--- config.mk ---
export PLATFORM = asap7
export DESIGN_NAME = vocoder_interp
export DESIGN_NICKNAME = d
export VERILOG_FILES = /design/src/rtl/vocoder_pkg.sv /design/src/rtl/vocoder_interp_sync_fifo.sv /design/src/rtl/vocoder_interp.sv
export SDC_FILE = /design/constraint.sdc
export NUM_CORES = 1
export LEC_CHECK = 0
export ABC_AREA = 1
export BUFFER_PORTS_ARGS = -buffer_cell BUFx2_ASAP7_75t_R
export CORE_ASPECT_RATIO = 1.4
export CORE_MARGIN = 1.5
export CORE_UTILIZATION = 55
export CORNER = TC
export CTS_BUF_LIST = BUFx2_ASAP7_75t_R BUFx4_ASAP7_75t_R BUFx8_ASAP7_75t_R
export DETAILED_ROUTE_END_ITERATION = 16
export GPL_ROUTABILITY_DRIVEN = 0
export PLACE_DENSITY = 0.78
export SLEW_MARGIN = 20
export SYNTH_ARGS = -nofsm -noshare
export SYNTH_HDL_FRONTEND = slang
export SYNTH_SLANG_ARGS = --single-unit
--- constraint.sdc ---
# times in ps, capacitances in fF
create_clock -name clk -period 490 [get_ports clk]
set_clock_uncertainty 10 [all_clocks]
set_input_delay 49 -clock clk [delete_from_list [all_inputs] [get_ports clk]]
set_output_delay 49 -clock clk [all_outputs]
set_load 5 [all_outputs]
--- src/rtl/vocoder_pkg.sv ---
// vocoder_pkg -- shared constants and types for the vocoder rate-change stages.
//   DEFAULT_WIDTH / DEFAULT_RATIO / DEFAULT_FIFO_DEPTH : default stage parameters
//   phase_w()  : width of a phase counter that counts 0..ratio-1
//   PHASE_W    : phase counter width for the default ratio
//   interp_state_e : interpolator priming state (EMPTY = no previous sample yet)
package vocoder_pkg;

  localparam int DEFAULT_WIDTH      = 3;
  localparam int DEFAULT_RATIO      = 2;
  localparam int DEFAULT_FIFO_DEPTH = 4;

  // A ratio of 1 would give a zero-width counter, so clamp to one bit.
  function automatic int phase_w(input int ratio);
    return (ratio > 1) ? $clog2(ratio) : 1;
  endfunction

  localparam int PHASE_W = phase_w(DEFAULT_RATIO);

  typedef enum logic {
    ST_EMPTY = 1'b0,
    ST_RUN   = 1'b1
  } interp_state_e;

endpackage

--- src/rtl/vocoder_interp_sync_fifo.sv ---
// sync_fifo -- single-clock FIFO, shared by the decimator and interpolator sides.
//   clk, rst_n (sync, active-low) : clock / reset (pointers and count only)
//   push, wr_data  : write request and data (ignored while full)
//   pop            : read request (ignored while empty)
//   rd_data        : head of the queue, combinational (undefined while empty)
//   full, empty, count : occupancy
// DEPTH must be a power of two so the pointers wrap naturally.
module sync_fifo
  import vocoder_pkg::*;
#(
  parameter int  WIDTH = DEFAULT_WIDTH,
  parameter int  DEPTH = DEFAULT_FIFO_DEPTH,
  localparam int AW    = (DEPTH > 1) ? $clog2(DEPTH) : 1,
  localparam int CW    = $clog2(DEPTH + 1)
) (
  input  logic             clk,
  input  logic             rst_n,
  input  logic             push,
  input  logic [WIDTH-1:0] wr_data,
  input  logic             pop,
  output logic [WIDTH-1:0] rd_data,
  output logic             full,
  output logic             empty,
  output logic [CW-1:0]    count
);

  logic [WIDTH-1:0] mem [DEPTH];
  logic [AW-1:0]    wr_ptr;
  logic [AW-1:0]    rd_ptr;
  logic             do_push;
  logic             do_pop;

  assign full    = (count == CW'(DEPTH));
  assign empty   = (count == '0);
  assign do_push = push && !full;
  assign do_pop  = pop && !empty;
  assign rd_data = mem[rd_ptr];

  // NOTE: the storage array is deliberately not reset; the count decides what
  // is valid, and leaving it out of reset lets it map onto plain RAM/regfile.
  always_ff @(posedge clk) begin
    if (do_push) mem[wr_ptr] <= wr_data;
  end

  // NOTE: all state updates use non-blocking assignments so every register
  // samples the pre-edge values, independent of statement order.
  always_ff @(posedge clk) begin
    if (!rst_n) begin
      wr_ptr <= '0;
      rd_ptr <= '0;
      count  <= '0;
    end else begin
      if (do_push) wr_ptr <= wr_ptr + AW'(1);
      if (do_pop)  rd_ptr <= rd_ptr + AW'(1);
      case ({do_push, do_pop})
        2'b10:   count <= count + CW'(1);
        2'b01:   count <= count - CW'(1);
        default: ;
      endcase
    end
  end

endmodule

--- src/rtl/vocoder_interp.sv ---
// vocoder_interp -- restores the full sample rate after the decimate-by-2 stage.
// Input samples are buffered in a small FIFO; each consecutive pair (prev, cur)
// yields RATIO outputs prev + floor((cur - prev) * phase / RATIO).
//   clk, rst_n (sync, active-low)
//   in_valid / in_ready / in_data    : decimated sample stream (in_ready = !full)
//   out_valid / out_ready / out_data : registered full-rate stream
// Build option: define VOCODER_INTERP_ZOH_EN for zero-order hold (each input
// sample repeated RATIO times, no priming sample needed).
module vocoder_interp
  import vocoder_pkg::*;
#(
  parameter int WIDTH      = DEFAULT_WIDTH,
  parameter int RATIO      = DEFAULT_RATIO,
  parameter int FIFO_DEPTH = DEFAULT_FIFO_DEPTH
) (
  input  logic             clk,
  input  logic             rst_n,
  input  logic             in_valid,
  output logic             in_ready,
  input  logic [WIDTH-1:0] in_data,
  output logic             out_valid,
  input  logic             out_ready,
  output logic [WIDTH-1:0] out_data
);

  localparam int SH = $clog2(RATIO);
  localparam int PW = phase_w(RATIO);
  localparam int CW = $clog2(FIFO_DEPTH + 1);
  localparam logic [PW-1:0] LAST_PHASE = PW'(RATIO - 1);

  logic [WIDTH-1:0] head;
  logic             fifo_full;
  logic             fifo_empty;
  logic [CW-1:0]    fifo_count;
  logic             push;
  logic             pop;

  // Space is judged on occupancy alone: a pop on the same edge never makes
  // room for a push into a full FIFO.
  assign in_ready = (fifo_count != CW'(FIFO_DEPTH));
  assign push     = in_valid && !fifo_full;

  sync_fifo #(
    .WIDTH (WIDTH),
    .DEPTH (FIFO_DEPTH)
  ) u_fifo (
    .clk     (clk),
    .rst_n   (rst_n),
    .push    (push),
    .wr_data (in_data),
    .pop     (pop),
    .rd_data (head),
    .full    (fifo_full),
    .empty   (fifo_empty),
    .count   (fifo_count)
  );

  logic [PW-1:0]    phase_q;
  logic [PW-1:0]    phase_d;
  logic             out_valid_d;
  logic [WIDTH-1:0] out_data_d;
  logic             out_free;
  logic             last;
  logic             fire;

  assign out_free = !out_valid || out_ready;
  assign last     = (phase_q == LAST_PHASE);

`ifndef VOCODER_INTERP_ZOH_EN
  interp_state_e          state_q;
  interp_state_e          state_d;
  logic [WIDTH-1:0]       prev_q;
  logic [WIDTH-1:0]       prev_d;
  logic signed [WIDTH:0]  diff;
  logic signed [WIDTH+SH:0] prod;
  logic signed [WIDTH+SH:0] step;
  logic [WIDTH-1:0]       interp;

  // Signed slope times phase, then an arithmetic shift so negative slopes
  // round toward minus infinity. The sum is always in range, so truncation
  // back to WIDTH bits is exact.
  always_comb begin
    diff   = $signed({1'b0, head}) - $signed({1'b0, prev_q});
    prod   = $signed({{SH{diff[WIDTH]}}, diff}) * $signed({{(WIDTH+1){1'b0}}, phase_q});
    step   = prod >>> SH;
    interp = WIDTH'($unsigned(step) + {{(SH+1){1'b0}}, prev_q});
  end
`endif

  always_comb begin
    // NOTE: every signal written here gets a default first, so no path through
    // the block leaves one unassigned and infers a latch.
    pop         = 1'b0;
    fire        = 1'b0;
    phase_d     = phase_q;
    out_valid_d = out_valid && !out_ready;
    out_data_d  = out_data;
`ifdef VOCODER_INTERP_ZOH_EN
    if (!fifo_empty && out_free) begin
      fire       = 1'b1;
      out_data_d = head;
    end
`else
    state_d = state_q;
    prev_d  = prev_q;
    case (state_q)
      ST_EMPTY: begin
        // Prime: the first sample only becomes the left end of a segment.
        if (!fifo_empty) begin
          pop     = 1'b1;
          prev_d  = head;
          state_d = ST_RUN;
        end
      end
      ST_RUN: begin
        if (!fifo_empty && out_free) begin
          fire       = 1'b1;
          out_data_d = interp;
          if (last) prev_d = head;
        end
      end
      default: state_d = ST_EMPTY;
    endcase
`endif
    if (fire) begin
      out_valid_d = 1'b1;
      if (last) begin
        pop     = 1'b1;
        phase_d = '0;
      end else begin
        phase_d = phase_q + PW'(1);
      end
    end
  end

  always_ff @(posedge clk) begin
    if (!rst_n) begin
      phase_q   <= '0;
      out_valid <= 1'b0;
      out_data  <= '0;
`ifndef VOCODER_INTERP_ZOH_EN
      state_q   <= ST_EMPTY;
      prev_q    <= '0;
`endif
    end else begin
      phase_q   <= phase_d;
      out_valid <= out_valid_d;
      out_data  <= out_data_d;
`ifndef VOCODER_INTERP_ZOH_EN
      state_q   <= state_d;
      prev_q    <= prev_d;
`endif
    end
  end

endmodule

==> impl_results.md <==
- Static Leak: 19.9 nW
- WP depth: 11
- Initial Util: 57.8%
- Distinct cells, synth: 26
- FF+latch count, synth: 30
- Setup TNS: 0 ps
- GRT Total Usage: 4.90%
- Vert. Die Dim: 10.6 µm
- M2 usage: 8.58%
- Congestion Overflow GR: 0
- Die width: 8.41 µm
- Crit path top cell by count: AO21x1
- Max Root-Sink Buffers: 2
- Required time worst endpoint: 518 ps
- GR Util M3: 11.3%
- Worst-path fanout max: 5
- Hold Crit Class: in2reg
- WS Path Type: reg2reg
- Area growth, synth to finish: 13.0%
- Final slew viol count: 0
- Vias per cell: 5.44
- Sw Share: 41.9%
- CP Capture Point: out_data[1]
- Switching power: 0.175 mW
- CP peak stage delay: 69 ps
- WL M3: 186 µm
- Status: completed
- Postcts setup bufs: 0
- Worst reg2reg endpoint: out_data[1]
- R2R depth: 11
- Clock transition at path regs: 31 ps
- Setup crit end kind: flip-flop
- Final Setup Violations: 0
- # hold bufs at CTS: 0
- Global routing M4 resource utilization: 1.98%
- Number of nets in the layout: 203
- DRC viols: 0
- Critical-path cell with the highest stage delay: DFFHQNx1
- Routed M2 length: 115 µm
- Skew-Pair Late Insertion Delay: 51 ps
- Final period util: 85.0%
- Total wire length: 327 µm
- Clk network pwr share: 10.8%
- Hpwl dp: 271 µm
- Root buffer cell: BUFx2
- Total power: 0.418 mW
- Max VDD drop: 0.00561 V
- Post-Syn Instances: 178
- Drt initial violations: 15
- PostCTS Resize Cnt: 0
- Tmin final: 416 ps
- Num CTS Buffers: 5
- FP Rows: 27
- Port buffer count: 11
- Net count after synthesis: 187
- First-pass GRT wire length: 569 µm
- CP Launch Type: flip-flop
- Grt peak-use layer: M3
- Vias in the first global route: 1,383
- Yosys warns: 1
- RSZ-0062 raised after global routing: false
- Data arrival time of the critical path: 444 ps
- Antenna-violating nets left: 0
- Worst Tran Pin Value: 93.9 ps
- P_int: 0.243 mW
- H-tree levels: 2
- Average cell area after synthesis: 0.127 µm²
- Core Footprint: 39.0 µm²
- Fmax: 2400 MHz
- CTS tree: done
- Vias post-DR: 1,354
- Die area: 88.9 µm²
- Relative slew slack: 70.7%
- Sequential share of power: 38.4%
- Cell Area, Synth: 22.5 µm²
- Gate power share: 50.8%
- Fin cells: 249
- ANT cells: 0
- Total clock sinks: 30
- CP delay by family, top: adder cells
- Boundary Pins: 12
- Cell area power density: 16,400 mW/mm²
- CP Buf/Inv Count: 1
- Critical path, cell by cell: INVx1 > AO21x1 > AO21x1 > AND2x2 > NAND2x1 > FAx1 > NOR2x1 > AND2x2 > FAx1 > AO21x1 > AOI21x1
- Largest net degree at the start of global routing: 13
- Register area share after synthesis: 38.8%
- Hold Fails Final Rpt: 0
- Util after Layout: 65.3%
- Setup slack, reg-to-reg: 74 ps
- M4 wire len: 16 µm
- DR WL/cell: 1.31 µm
- Ratio of cells with drive above 1 in the final layout: 27.2%
- Placed Cells: 241
- Pre-antenna DRT Iters: 2
- Maxcap violations: 0
## cells in the mapped netlist, drive strengths merged
cell type	count	area (µm²)
OR2	2	0.175
OAI21	9	1.05
OA211	1	0.117
AOI21	9	1.05
BUF	3	0.219
XOR2	1	0.160
AND2	6	0.583
DFFHQN	30	8.75
NAND2	18	1.69
OR3	4	0.350
INV	26	1.27
NOR3	2	0.452
AND3	8	0.816
OA21	13	1.33
FA	2	0.408
NOR2	22	2.04
AO21	20	1.75
NAND3	2	0.321
## power by group through the flow
stage	clock, mW	sequential, mW	combinational (mW)
finish	0.0452	0.161	0.212
global route	0.0483	0.163	0.223
CTS	0.0455	0.161	0.213
detailed placement	0	0.165	0.213
global placement	0	0.164	0.209
floorplan	0	0.159	0.196
## state kept, by name, indices dropped and copies added, names as in the netlist, named ones only
name	flops
u_fifo.rd_ptr	2
last	1
u_fifo.wr_ptr	2
out_data	3
out_valid	1
u_fifo.count	3
prev_q	3
u_fifo.mem	12
state_q	1
## kinds of logic after synthesis
logic type / count (synthesis) / synth area share, %
simple gates: 64 / 28.5
fa+ha+maj: 2 / 1.81
flops: 30 / 38.8
buf+inv: 29 / 6.60
compound gates: 52 / 23.5
xor+xnor: 1 / 0.712
## placed cells by master, fill, tap and decap left out
cell type  Yosys  layout
AND3x1         7       7
AND3x4         1       1
OA21x2        13      13
AND2x4         1       1
OR2x2          2       2
AOI21x1        9       9
OR3x1          4       4
NAND3x1        2       2
INVx4          2       2
BUFx2          3      16
XOR2x2         1       1
NOR2x1        20      20
NOR2x2         2       2
AND2x2         5       5
BUFx8          0       1
INVx2          1       1
FAx1           2       2
OA211x2        1       1
BUFx3          0       1
NAND2x2        2       2
DFFHQNx1      30      30
AO21x1        20      20
NAND2x1       16      16
INVx1         22      22
NOR3x1         1       1
INVx3          1       3
OAI21x1        9       9
NOR3x2         1       1
## cell type report
cell class	instances	area [µm²]
Clock buffer	6	0.539
Clock inverter	2	0.146
Fill cell	201	13.5
Inverter	26	1.27
Multi-Input combinational cell	119	12.3
Sequential cell	30	8.75
Tap cell	54	1.57
Timing Repair Buffer	12	0.889
## worst min path at each step
stage,start,to,cells past startpoint
final,in_data[2],u_fifo.mem[2][2],2
after global routing,in_data[2],u_fifo.mem[2][2],2
after CTS,in_data[2],u_fifo.mem[2][2],2
after detailed placement,out_data[1],out_data[1],1
after global placement,out_data[1],out_data[1],1
after floorplan,out_data[1],out_data[1],1
## per-stage QoR
stage,worst slack [ps],area (µm²),hold WS [ps]
after floorplan,87.1,22.5,41.4
after global placement,87.1,24.8,42.8
after detailed placement,75.5,24.8,43.0
after CTS,73.8,25.5,8.33
after global routing,58.8,25.5,6.47
final,73.7,25.5,8.75
## metal layers
layer  vias to the layer above  part of all wire, %
M7                           -                    0
M6                           0                    0
M5                           0                  2.8
M4                           8                  4.9
M3                          30                   57
M2                         716                   35
M1                         600                    -
Power figures use the tool's default switching activity.
